[src/rtl/alu_shift_pkg.sv]
// Shared definitions for the sequential shift unit: opcodes, FSM states, opcode check.
// Pure declarations; no latency or handshake of its own.
package alu_shift_pkg;

   localparam logic [2:0] OP_SLL = 3'b000;
   localparam logic [2:0] OP_SRL = 3'b001;
   localparam logic [2:0] OP_SRA = 3'b010;
   localparam logic [2:0] OP_ROL = 3'b011;
   localparam logic [2:0] OP_ROR = 3'b100;

   typedef enum logic [1:0] {
      ST_IDLE  = 2'd0,
      ST_SHIFT = 2'd1,
      ST_DONE  = 2'd2
   } state_t;

   function automatic logic op_legal(input logic [2:0] op);
      return (op <= OP_ROR);
   endfunction

endpackage

[src/rtl/shift_step.sv]
// Combinational one-position shifter/rotator; zero latency.
// No handshake: the caller decides when the step result is captured.
module shift_step
   import alu_shift_pkg::*;
#(
   parameter int WIDTH = 4
) (
   input  logic [WIDTH-1:0] d,
   input  logic [2:0]       op,
   output logic [WIDTH-1:0] d_next,
   output logic             bit_out
);

   always_comb begin
      d_next  = d;
      bit_out = 1'b0;
      case (op)
         OP_SLL: begin
            d_next  = {d[WIDTH-2:0], 1'b0};
            bit_out = d[WIDTH-1];
         end
         OP_SRL: begin
            d_next  = {1'b0, d[WIDTH-1:1]};
            bit_out = d[0];
         end
         OP_SRA: begin
            d_next  = {d[WIDTH-1], d[WIDTH-1:1]};
            bit_out = d[0];
         end
         OP_ROL: begin
            d_next  = {d[WIDTH-2:0], d[WIDTH-1]};
            bit_out = d[WIDTH-1];
         end
         OP_ROR: begin
            d_next  = {d[0], d[WIDTH-1:1]};
            bit_out = d[0];
         end
         default: ;
      endcase
   end

endmodule

[src/rtl/shift_seq_ctrl.sv]
// Sequential shift unit, one bit position per clock; accept-to-out_valid = amt+1 cycles (1 for amt 0 / illegal op).
// Backpressure: result held in DONE until out_ready; in_ready low while busy. SHIFT_SEQ_FLAGS_EN adds out_zero/out_neg.
module shift_seq_ctrl
   import alu_shift_pkg::*;
#(
   parameter int WIDTH = 4,
   parameter int AMT_W = 3
) (
   input  logic             clk,
   input  logic             rst_n,
   input  logic             in_valid,
   output logic             in_ready,
   input  logic [WIDTH-1:0] in_data,
   input  logic [AMT_W-1:0] in_amt,
   input  logic [2:0]       in_op,
   output logic             out_valid,
   input  logic             out_ready,
   output logic [WIDTH-1:0] out_data,
   output logic             out_carry,
   output logic             out_err
`ifdef SHIFT_SEQ_FLAGS_EN
   ,
   output logic             out_zero,
   output logic             out_neg
`endif
);

   localparam logic [AMT_W-1:0] CNT_ONE  = AMT_W'(1);
   localparam logic [AMT_W-1:0] CNT_ZERO = '0;

   state_t           state, state_nxt;
   logic [WIDTH-1:0] work_q;
   logic             carry_q;
   logic             err_q;
   logic [2:0]       op_q;
   logic [AMT_W-1:0] cnt_q;
   logic [WIDTH-1:0] step_d;
   logic             step_bit;
   logic             accept;

   assign accept = in_valid & in_ready;

   shift_step #(.WIDTH(WIDTH)) u_step (
      .d       (work_q),
      .op      (op_q),
      .d_next  (step_d),
      .bit_out (step_bit)
   );

   always_ff @(posedge clk) begin
      if (!rst_n) state <= ST_IDLE;
      else        state <= state_nxt;
   end

   always_comb begin
      state_nxt = state;
      in_ready  = 1'b0;
      out_valid = 1'b0;
      case (state)
         ST_IDLE: begin
            in_ready = 1'b1;
            if (in_valid) begin
               // amt 0 and illegal ops skip the shift loop entirely
               if (op_legal(in_op) && (in_amt != CNT_ZERO)) state_nxt = ST_SHIFT;
               else                                          state_nxt = ST_DONE;
            end
         end
         ST_SHIFT: begin
            if (cnt_q == CNT_ONE) state_nxt = ST_DONE;
         end
         ST_DONE: begin
            out_valid = 1'b1;
            if (out_ready) state_nxt = ST_IDLE;
         end
         default: state_nxt = ST_IDLE;
      endcase
   end

   always_ff @(posedge clk) begin
      if (!rst_n) begin
         work_q  <= '0;
         carry_q <= 1'b0;
         err_q   <= 1'b0;
         op_q    <= OP_SLL;
         cnt_q   <= '0;
      end else begin
         case (state)
            ST_IDLE: begin
               if (accept) begin
                  work_q  <= in_data;
                  carry_q <= 1'b0;
                  err_q   <= ~op_legal(in_op);
                  op_q    <= in_op;
                  cnt_q   <= in_amt;
               end
            end
            ST_SHIFT: begin
               work_q  <= step_d;
               carry_q <= step_bit;
               cnt_q   <= cnt_q - CNT_ONE;
            end
            default: ;
         endcase
      end
   end

   assign out_data  = work_q;
   assign out_carry = carry_q;
   assign out_err   = err_q;

`ifdef SHIFT_SEQ_FLAGS_EN
   logic zero_q, neg_q;

   // Flags track work_q edge-for-edge so they stay aligned with out_data.
   always_ff @(posedge clk) begin
      if (!rst_n) begin
         zero_q <= 1'b0;
         neg_q  <= 1'b0;
      end else if (state == ST_IDLE && accept) begin
         zero_q <= (in_data == '0);
         neg_q  <= in_data[WIDTH-1];
      end else if (state == ST_SHIFT) begin
         zero_q <= (step_d == '0);
         neg_q  <= step_d[WIDTH-1];
      end
   end

   assign out_zero = zero_q;
   assign out_neg  = neg_q;
`endif

endmodule

[config.mk]
export PLATFORM = ihp-sg13g2
export DESIGN_NAME = shift_seq_ctrl
export DESIGN_NICKNAME = d
export VERILOG_FILES = /design/src/rtl/alu_shift_pkg.sv /design/src/rtl/shift_step.sv /design/src/rtl/shift_seq_ctrl.sv
export SDC_FILE = /design/constraint.sdc
export NUM_CORES = 1
export LEC_CHECK = 0
export ABC_AREA = 1
export BUFFER_PORTS_ARGS = -buffer_cell sg13g2_buf_2
export CELL_PAD_IN_SITES_DETAIL_PLACEMENT = 1
export CELL_PAD_IN_SITES_GLOBAL_PLACEMENT = 1
export CORE_MARGIN = 20
export CORE_UTILIZATION = 36
export DETAILED_ROUTE_END_ITERATION = 7
export HOLD_SLACK_MARGIN = 0.02
export PLACE_DENSITY = 0.75
export SLEW_MARGIN = 30
export SYNTH_ARGS = -nofsm -noshare
export SYNTH_HDL_FRONTEND = slang
export SYNTH_SLANG_ARGS = --single-unit
export TNS_END_PERCENT = 1
[constraint.sdc]
create_clock -name clk -period 0.8 [get_ports clk]
set_input_delay 0.04 -clock clk [delete_from_list [all_inputs] [get_ports clk]]
set_output_delay 0.04 -clock clk [all_outputs]
set_load 0.02 [all_outputs]
# Word-level counts from Yosys, hierarchy flattened
# Index checks and enable logic that the tools add are counted.
[op_classes]
reduce_logical = 12
add_sub_neg = 1
n_eq_ne = 14
n_bitwise = 2
order_cmp = 1
mux = 15
[op_table]
columns = ["operator", "n"]
rows = [
  ["4-bit one-hot mux with 5 select lines", 1],
  ["2-bit inequality test, second input constant", 5],
  ["2-bit 2-to-1 mux", 4],
  ["4-bit one-hot mux with 2 select lines", 1],
  ["3-bit by 1-bit equality test with 1-bit output, second input constant", 2],
  ["3-bit by 2-bit equality test with 1-bit output, second input constant", 2],
  ["6-bit by 1-bit inequality test with 1-bit output, second input constant", 1],
  ["2-bit one-hot mux with 3 select lines", 1],
  ["3-bit one-hot mux with 2 select lines", 1],
  ["3-bit AND reduction", 2],
  ["5-bit by 1-bit inequality test with 1-bit output, second input constant", 1],
  ["4-bit 2-to-1 mux", 1],
  ["1-bit one-hot mux with 2 select lines", 2],
  ["2-bit AND reduction", 2],
  ["4-bit AND reduction", 1],
  ["3-bit equality test, second input constant", 1],
  ["3-bit <= comparator, second input constant", 1],
  ["3-bit zero test", 1],
  ["1-bit 2-to-1 mux", 3],
  ["3-bit 2-to-1 mux", 1],
  ["3-bit nonzero test", 1],
  ["3-bit OR reduction", 1],
  ["3-bit by 1-bit subtractor with 3-bit output, second input constant", 1],
  ["2-bit by 1-bit equality test with 1-bit output, second input constant", 1],
  ["other kinds (7)", 7],
]
[totals]
inputBits = 14
ff_bits = 14
wordCells = 52
output_inout_bits = 8

# Longest topological paths before layout
# Gate-level depths: netlist of run 1.
[logic_depth]
depth_word = 5
mapped_depth = 8

# Modules after synthesis
# From an unflattened synthesis of run 1, not the netlist that was laid out.
[hier_totals]
hier_cells = 128
hier_area_um2 = 1672.8
[by_module_without_submodules]
columns = ["mod", "seq_area_each_um2", "cells_each", "area_each_um2", "n_inst"]
rows = [
  ["shift_seq_ctrl", 685.8, 95, 1384.3, 1],
  ["shift_step", 0.0, 33, 288.5, 1],
]

# Least setup slack after synthesis of run 1
# Ideal clock, no wire load.
[synth_timing]
path_kind = "register to register"
startpoint = "register state[1]"
endpoint = "register op_q[0]"
n_path_buf = 0
path_stages_with_launch = 5
slack_ns = -0.077
arrival_ns = 0.752
required_ns = 0.675
setup_ns = 0.125
path_cell_list = "dfrbpq_1 -> nor2_1 -> nand2_1 -> o21ai_1 -> a21oi_1"
[synth_via]
elab_chain_len = 4
[synth_rtl]
columns = ["item", "line", "text"]
rows = [
  ["from (decl)", "shift_seq_ctrl.sv:31", "state_t state, state_nxt;"],
  ["from (signal assigned)", "shift_seq_ctrl.sv:52", "else state <= state_nxt;"],
  ["2-bit zero test", "shift_seq_ctrl.sv:59", "case (state)"],
  ["1-bit 2-to-1 mux", "shift_seq_ctrl.sv:59", ""],
  ["net in_ready", "shift_seq_ctrl.sv:12", "output logic in_ready,"],
  ["1-bit bitwise AND", "shift_seq_ctrl.sv:41", "assign accept = in_valid & in_ready;"],
  ["2-bit AND reduction (no source line)", "-", ""],
  ["to (signal assigned)", "shift_seq_ctrl.sv:93", "op_q <= in_op;"],
  ["to (decl)", "shift_seq_ctrl.sv:35", "logic [2:0] op_q;"],
]
# The timed path passes the listed nets, and every way through them passes these cells.
# A chain may end at the register's enable or synchronous reset.

# Worst setup path in the final report of run 1
[layout_timing]
startpoint = "register state[0]"
endpoint = "register state[1]"
[layout_via]
elab_chain_len = 3
word_cells_on_any_way = 8
[layout_rtl]
columns = ["item", "line"]
rows = [
  ["2-bit by 1-bit equality test with 1-bit output, or another cell as far along", "shift_seq_ctrl.sv:59"],
  ["2-bit inequality test (no source line)", "-"],
  ["3-bit AND reduction (no source line)", "-"],
]
# Several ways; a longest one is shown, not always the timed one.

==> run summary, run 1 <==
Metal2 GRT Util = 13.25%
max frequency = 1092 MHz
clock root cell = buf_2
synth cell count leaders = nand2_1 (19), a21oi_1 (16), nor2_1 (15)
Crit path top cell by count = nor2_2
critical path class = reg -> reg
CP Cell Sequence = inv_2, nor2_2, nor2_2, inv_4, buf_1, buf_8, nand3_1, a21oi_1
Ys Warns = 1
Syn Area/Cell = 12.99 sq um
Setup crit end kind = flop
max-fanout violation count = 0
Final Critical Period = 916.0 ps
vias in the first global route = 970
Area Growth Syn to Fin = 40.38%
Worst Max-Slew Pin Slew = 186.1 ps
final wirelength = 3.612 mm
CTS sink cnt = 14
status = finished with violations
FF+latch count, synth = 14
area leader, netlist = dfrbpq_1
pin count of the biggest net entering global routing = 9
Top Ports = 22
total chip power = 1.893 mW
Buffers on Ports = 21
DR vias = 912
Max Cap Viol = 0
global route total overflow = 0
first-pass GRT wire length = 5.745 mm
synth top area cells = dfrbpq_1 (44%), a21oi_1 (9.4%), nand2_1 (8.9%)
CP Data Required Time = 850 ps
Hold Path Class = in -> reg
gpl congestion = 0.4898
synthesized cell area = 1546 sq um
post-route ant nets = 0
hold_buf cts = 0
Rel. slew slack = 92.58%
Core Region = 3948 sq um
Total GRT Usage = 4.672%
DR iter-0 viols = 29
Die ar. = 11140 sq um
Worst-path clk slew = 80 ps
largest fanout on the critical path = 5
worst skew pair latency = 180 ps
final hold violations = 0
Switching Share = 26.56%
Most Crowded Layer GR = Metal2
Sequential Power Share = 57.7%
Most used DFF post-synth = dfrbpq_1
DR WL/cell = 19.32 um
critical path arrival = 970 ps
CP Launch Type = flop
Final Cycle Share = 114.5%
max-slew violations = 0
Slowest cell on crit path = dfrbpq_2
share of cells above drive strength 1 = 28.88%
DR pass1 iterations = 4
clock buffer depth = 2
Metal3 usage = 6.380%
failing checks = setup timing
RSZ-0062 raised after global routing = true
die width = 105.5 um
CP max stage delay = 210 ps
count leader, synth = nand2_1
Synth top area share = 44.37%
number of buffers created by CTS = 3
sequential fraction of the synthesis area = 44.37%
vias per cell = 4.877
pwr dens = 872.2 nW/um^2
GR Util Metal4 = 0%
synthesized instance count = 119
Distinct cells, synth = 18
Max rail drop VDD = 0.01792 V
P_int = 1.390 mW
FP Rows = 16
DR DRC count = 0
Design Area, Final = 2170 sq um
ANT cells = 0
clock skew = 6.604 ps
Tap Count = 0
CTS tree = done
total leakage power = 97.88 nW
antenna violations before repair = 0
detailed placer's ending HPWL = 2.864 mm
Final WS setup = -116.0 ps
Initial Util = 39.15%
Final #Nets = 202
Gate power share = 29.9%
Setup-failing EPs final = 11
Die Y = 105.5 um
DP Area = 2029 sq um
clock share of power = 12.4%
htree depth = 1
Switch Pwr = 502.8 uW
-- cells in the final DEF (no fill, tap or decap) --
| cell type | netlist | final |
|---|---|---|
| buf_2 | 1 | 32 |
| buf_1 | 0 | 23 |
| a21oi_1 | 16 | 14 |
| tiehi | 1 | 14 |
| nand2_1 | 19 | 13 |
| nor2_1 | 15 | 12 |
| o21ai_1 | 12 | 12 |
| inv_1 | 12 | 10 |
| dfrbpq_1 | 14 | 10 |
| nand3_1 | 8 | 8 |
| nand2_2 | 0 | 6 |
| nor2_2 | 2 | 5 |
| nor2b_1 | 5 | 5 |
| nor3_1 | 5 | 5 |
| nand2b_1 | 4 | 4 |
| dfrbpq_2 | 0 | 4 |
| inv_2 | 1 | 2 |
| inv_4 | 1 | 2 |
| a21oi_2 | 0 | 2 |
| a22oi_1 | 1 | 1 |
| xnor2_1 | 1 | 1 |
| nand3b_1 | 1 | 1 |
| buf_8 | 0 | 1 |
-- power by group through the flow --
stage / sequential, mW / clock (mW) / combinational, mW
after floorplan: 1.13 / 0 / 0.271
after global placement: 1.11 / 0 / 0.487
after detailed placement: 1.11 / 0 / 0.501
after CTS: 1.09 / 0.252 / 0.537
after global routing: 1.10 / 0.284 / 0.633
final: 1.09 / 0.235 / 0.566
-- sequential cells by signal, indices dropped and copies added, names as in the netlist --
name / flops
cnt_q: 3
out_carry: 1
state: 2
out_data: 4
out_err: 1
op_q: 3
-- through the flow --
| step | hold WS [ps] | setup TNS (ps) | std cells | utilization (%) | setup slack (ps) |
|---|---|---|---|---|---|
| 2_1_floorplan | 127.1 | -42.34 | 132 | - | -17.84 |
| 3_3_place_gp | 241.3 | -262.7 | 178 | 51.38 | -60.38 |
| 3_5_place_dp | 257.1 | -542.9 | 178 | 51.38 | -105.9 |
| 4_1_cts | 50.59 | -397.7 | 183 | 53.54 | -84.60 |
| 5_1_grt | 41.70 | -1968 | 187 | 54.96 | -197.7 |
| 6_report | 62.05 | -815.3 | 187 | 54.96 | -116.0 |
-- area by class of cell --
class	count	area [sq um]
fill	318	1778
clock buffer	4	34.47
inverter	14	90.72
tie	14	101.6
multi-input combinational	89	803.8
sequential	14	693.1
timing repair buffer	52	446.3
-- cells by family (layout without fill, tap and decap cells) --
family	after synthesis	after routing	share of synthesized area, %
other cells	1	14	0.4695
buf+inv	15	70	5.986
simple gates	59	59	31.10
flops	14	14	44.37
xor+xnor	1	1	0.9390
compound gates	29	29	17.13
-- path summary, 6_finish.rpt --
path,startpoint,endpoint,slack [ps],cells after the start
setup / recovery,state[0]$_SDFFE_PN0P_,state[1]$_SDFFE_PN0P_,-120,8
hold / removal,out_ready,state[1]$_SDFFE_PN0P_,60,3
setup reg to reg,state[0]$_SDFFE_PN0P_,state[1]$_SDFFE_PN0P_,-120,8
hold reg to reg,out_err$_SDFFE_PN0P_,out_err$_SDFFE_PN0P_,300,2
-- layer usage --
metal	wire, um	vias to the layer above
Metal1	-	521
Metal2	2252	382
Metal3	1329	9
Metal4	30	0
Metal5	0	-
-- timing repair --
item	in CTS	in global routing
setup endpoints to repair	14	16
pin swaps	5	11
gates resized for setup	10	10
setup buffers	1	4
-- worst max-delay path: cells and delay by family (launching register included) --
family                 cells  cell delay (ps)
and+or+nand+nor            3              270
buffers and inverters      4              240
DFF                        1              210
AOI/OAI and AO/OA          1               70
Note: power is estimated with default switching activity, not from simulation.
==> inputs of run 2 (changes only) <==
Settings changed: SKIP_CTS_REPAIR_TIMING set to 1.
==> run summary, run 2 (synthesized netlist as in run 1, its figures left out) <==
Die Y = 105.5 um (unchanged)
Buffers on Ports = 21 (unchanged)
pin count of the biggest net entering global routing = 9 (unchanged)
FP Rows = 16 (unchanged)
DR iter-0 viols = 25 (-14%)
antenna violations before repair = 0 (unchanged)
RSZ-0062 raised after global routing = true
Core Region = 3948 sq um (unchanged)
worst reg2reg setup slack = -80 ps (+30 ps)
clock skew = 4.931 ps (-1.674 ps)
most frequent cells in the layout = buf_2 (28), buf_1 (25), a21oi_1 (16)
Tap Count = 0 (unchanged)
max reg flops = 4 (unchanged)
Area Growth Syn to Fin = 35.68%
clock buffer depth = 2 (unchanged)
Final WS setup = -81.18 ps (+34.84 ps)
total leakage power = 99.96 nW (+2.1%)
DP Cell Count = 178 (unchanged)
CTS sink cnt = 14 (unchanged)
commonest non-fill, non-tap cell in the layout = buf_2
Hold Path Class = in -> reg
Rel. slew slack = 92.13% (-0.45 points)
Setup crit end kind = flop
largest fanout on the critical path = 5 (unchanged)
Filler Cell Count = 326 (+2.5%)
register area = 693.1 sq um (unchanged)
Util after Layout = 53.13% (-1.8 points)
Final Cycle Share = 110.1% (-4.4 points)
Top Ports = 22 (unchanged)
htree depth = 1 (unchanged)
critical path class = reg -> reg
Worst Max-Slew Pin Slew = 197.3 ps (+11.26 ps)
CP Data Required Time = 860 ps (about the same)
Final Critical Period = 881.2 ps (-34.84 ps)
Cell Count, Final, Fillers Out = 184 (-1.6%)
die width = 105.5 um (unchanged)
detailed placer's ending HPWL = 2.864 mm (unchanged)
failing checks = setup timing
vias in the first global route = 963 (-0.72%)
max-slew violations = 0 (unchanged)
ANT cells = 0 (unchanged)
CTS tree = done
gpl congestion = 0.4898 (unchanged)
share of cells above drive strength 1 = 23.37% (-5.5 points)
max-fanout violation count = 0 (unchanged)
number of buffers created by CTS = 3 (unchanged)
Worst-path clk slew = 80 ps (about the same)
post-route ant nets = 0 (unchanged)
DR vias = 905 (-0.77%)
clock root cell = buf_2
Die ar. = 11140 sq um (unchanged)
status = finished with violations
vias per cell = 4.918 (+0.85%)
CP Launch Type = flop
first-pass GRT wire length = 5.673 mm (-1.3%)
critical path arrival = 940 ps (-30 ps)
worst skew pair latency = 180 ps (about the same)
Max Cap Viol = 0 (unchanged)
DR WL/cell = 18.47 um (-4.4%)
area occupied by multi-input gates = 782.0 sq um (-2.7%)
Total GRT Usage = 4.614% (-0.057 points)
pwr dens = 877.4 nW/um^2 (+0.59%)
Max rail drop VDD = 0.01801 V (+0.55%)
max frequency = 1135 MHz (+4.0%)
Initial Util = 39.15% (unchanged)
DR DRC count = 0 (unchanged)
Setup-failing EPs final = 9 (-2)
Final #Nets = 199 (-1.5%)
DR pass1 iterations = 4 (unchanged)
final hold violations = 0 (unchanged)
final wirelength = 3.399 mm (-5.9%)
global route total overflow = 0 (unchanged)
[run 2: cell count changes in the layout (fill, tap and decap cells not counted), sizes merged]
cell | previous run | this run
buf | 56 | 53
[run 2: final timing paths]
kind	startpoint	end	cells after the start
worst max-delay path	state[0]$_SDFFE_PN0P_	out_data[0]$_SDFFE_PN0P_	6
worst min-delay path	out_ready	state[1]$_SDFFE_PN0P_	3
worst max register to register	state[0]$_SDFFE_PN0P_	out_data[0]$_SDFFE_PN0P_	6
worst min register to register	out_err$_SDFFE_PN0P_	out_err$_SDFFE_PN0P_	2
[run 2: report_power, final]
group	internal [mW]	switching [mW]
combinational	0.217	0.296
sequential	1.05	0.0377
clock	0.0896	0.146
total	1.36	0.480
[run 2: stage by stage]
stage	TNS [ps]	power [mW]	worst slack, ps	cell area, sq um	hold WS [ps]
2_1_floorplan	-42.34	1.399	-17.84	1653	127.1
3_3_place_gp	-262.7	1.594	-60.38	2029	241.3
3_5_place_dp	-542.9	1.612	-105.9	2029	257.1
4_1_cts	-934.5	1.843	-119.7	2063	53.46
5_1_grt	-1550	1.961	-174.9	2097	41.70
6_report	-384.4	1.840	-81.18	2097	60.29
[run 2: routing by layer]
| layer | GRT usage [%] | wire (um) |
|---|---|---|
| Metal5 | 0 | 0 |
| Metal4 | 0 | 86 |
| Metal3 | 6.314 | 1315 |
| Metal2 | 13.07 | 1998 |
[run 2: critical path, stage by stage, from the launching register on]
cell and delay [ps]:
dfrbpq_2 210, inv_2 30, nor2_2 100, nand2_2 80, o21ai_1 190, nand2_1 90
a21oi_1 70
[run 2: layout make-up]
type	count	share of cell area, %
Tie cell	14	4.844
Inverter	14	4.066
Multi-Input combinational cell	89	37.28
Sequential cell	14	33.04
Clock buffer	4	1.644
Timing Repair Buffer	49	19.12
==> inputs of run 3 (changes only) <==
==> constraint.sdc (replaced) <==
create_clock -name clk -period 0.8 [get_ports clk]
set_input_delay 0.16 -clock clk [delete_from_list [all_inputs] [get_ports clk]]
set_output_delay 0.16 -clock clk [all_outputs]
set_load 0.02 [all_outputs]
==> run summary, run 3 (synthesized netlist as in run 1, its figures left out) <==
total chip power = 1.874 mW (+1.8%)
largest fanout on the critical path = 5 (unchanged)
Final Cycle Share = 116.0% (+5.9 points)
Hold Path Class = in -> reg
Design Area, Final = 2134 sq um (+1.7%)
die width = 105.5 um (unchanged)
max frequency = 1078 MHz (-5.1%)
clock skew = 1.131 ps (-3.800 ps)
worst reg2reg setup slack = -130 ps (-50 ps)
most frequent cells in the layout = buf_2 (29), buf_1 (25), a21oi_1 (15)
Worst-path clk slew = 80 ps (about the same)
Total GRT Usage = 4.919% (+0.31 points)
Final #Nets = 200 (+0.50%)
first-pass GRT wire length = 5.954 mm (+5.0%)
gpl congestion = 0.4887 (-0.22%)
FP Rows = 16 (unchanged)
number of buffers created by CTS = 3 (unchanged)
htree depth = 1 (unchanged)
hold slack = 177.0 ps (+116.8 ps)
critical path arrival = 990 ps (+50 ps)
Tap Count = 0 (unchanged)
Top Ports = 22 (unchanged)
Buffers on Ports = 21 (unchanged)
WHS Endpoint = state[1]$_SDFFE_PN0P_
hold path cells = 3 (unchanged)
Die Y = 105.5 um (unchanged)
Filler Cell Count = 308 (-5.5%)
DR DRC count = 0 (unchanged)
commonest non-fill, non-tap cell in the layout = buf_2
detailed placer's ending HPWL = 3.099 mm (+8.2%)
Final WS setup = -128.1 ps (-46.88 ps)
vias in the first global route = 957 (-0.62%)
Area Growth Syn to Fin = 38.03%
critical path class = reg -> reg
final wirelength = 3.818 mm (+12%)
final hold violations = 0 (unchanged)
DP Cell Count = 179 (+0.56%)
Max Cap Viol = 0 (unchanged)
register area = 693.1 sq um (unchanged)
clock root cell = buf_2
failing checks = setup timing
Core Region = 3948 sq um (unchanged)
DR iter-0 viols = 54 (+120%)
Setup crit start = state[0]$_SDFFE_PN0P_
Place WS = -146.9 ps (-40.92 ps)
CTS sink cnt = 14 (unchanged)
Worst Max-Slew Pin Slew = 192.5 ps (-4.839 ps)
total leakage power = 102.3 nW (+2.4%)
Setup-failing EPs final = 12 (+3)
Rel. slew slack = 92.32% (+0.19 points)
vias per cell = 5.103 (+3.7%)
CP Data Required Time = 860 ps (about the same)
share of cells above drive strength 1 = 27.03% (+3.7 points)
FF-to-FF path depth = 9 (+3)
FF-to-FF End = out_data[0]$_SDFFE_PN0P_
Post-Route Setup TNS = -994.6 ps (-610.3 ps)
DR vias = 944 (+4.3%)
global route total overflow = 0 (unchanged)
post-route ant nets = 0 (unchanged)
worst skew pair latency = 180 ps (about the same)
CTS tree = done
DR WL/cell = 20.64 um (+12%)
pwr dens = 878.4 nW/um^2 (+0.12%)
area occupied by multi-input gates = 809.2 sq um (+3.5%)
Max rail drop VDD = 0.008026 V (-55%)
RSZ-0062 raised after global routing = true
Final Critical Period = 928.1 ps (+46.88 ps)
max reg flops = 4 (unchanged)
DR pass1 iterations = 4 (unchanged)
Initial Util = 39.15% (unchanged)
Die ar. = 11140 sq um (unchanged)
antenna violations before repair = 0 (unchanged)
pin count of the biggest net entering global routing = 9 (unchanged)
max-fanout violation count = 0 (unchanged)
r2r startpoint = state[0]$_SDFFE_PN0P_
max-slew violations = 0 (unchanged)
status = finished with violations
clock buffer depth = 2 (unchanged)
ANT cells = 0 (unchanged)
Setup crit end kind = flop
Cell Count, Final, Fillers Out = 185 (+0.54%)
Util after Layout = 54.04% (+0.92 points)
CP Launch Type = flop
hold path start = out_ready
DP Area = 2034 sq um (+0.27%)
-- run 3: cell count changes in the layout (fill, tap and decap cells not counted), sizes merged --
cell / delta
buf: +1
-- run 3: power breakdown --
group,total [mW],internal [mW],switching [mW]
registers,1.10,1.05,0.0421
clock network,0.239,0.0897,0.149
logic,0.540,0.223,0.317
total,1.87,1.37,0.508
-- run 3: worst max-delay path by stage --
stage	slack, ps	endpoint
6_report	-130	out_data[0]$_SDFFE_PN0P_
5_1_grt	-220	out_data[3]$_SDFFE_PN0P_
4_1_cts	-180	in_ready
3_5_place_dp	-150	out_data[0]$_SDFFE_PN0P_
3_3_place_gp	-70	out_data[0]$_SDFFE_PN0P_
2_1_floorplan	-20	out_data[0]$_SDFFE_PN0P_
-- run 3: layer usage --
layer	global-route usage, %	wire length, um	up-vias	part of all wire, %
Metal5	0	16	-	0.42
Metal4	0.1784	80	2	2.1
Metal3	6.347	1449	16	38
Metal2	14.27	2272	404	60
Metal1	-	-	522	-
-- run 3: area by class of cell --
cell class	count	share of cell area, %
multi-input combinational	89	37.93
clock buffer	4	1.616
timing repair buffer	50	19.22
inverter	14	3.997
sequential	14	32.48
tie	14	4.762
-- run 3: critical path, stage by stage (launching register included) --
cell      delay, ps
dfrbpq_2        210
inv_2            30
nor2_2          120
nor2_2          100
inv_4            40
o21ai_1          40
buf_2           100
nor2_2           50
nand2_1          50
a21oi_1          60
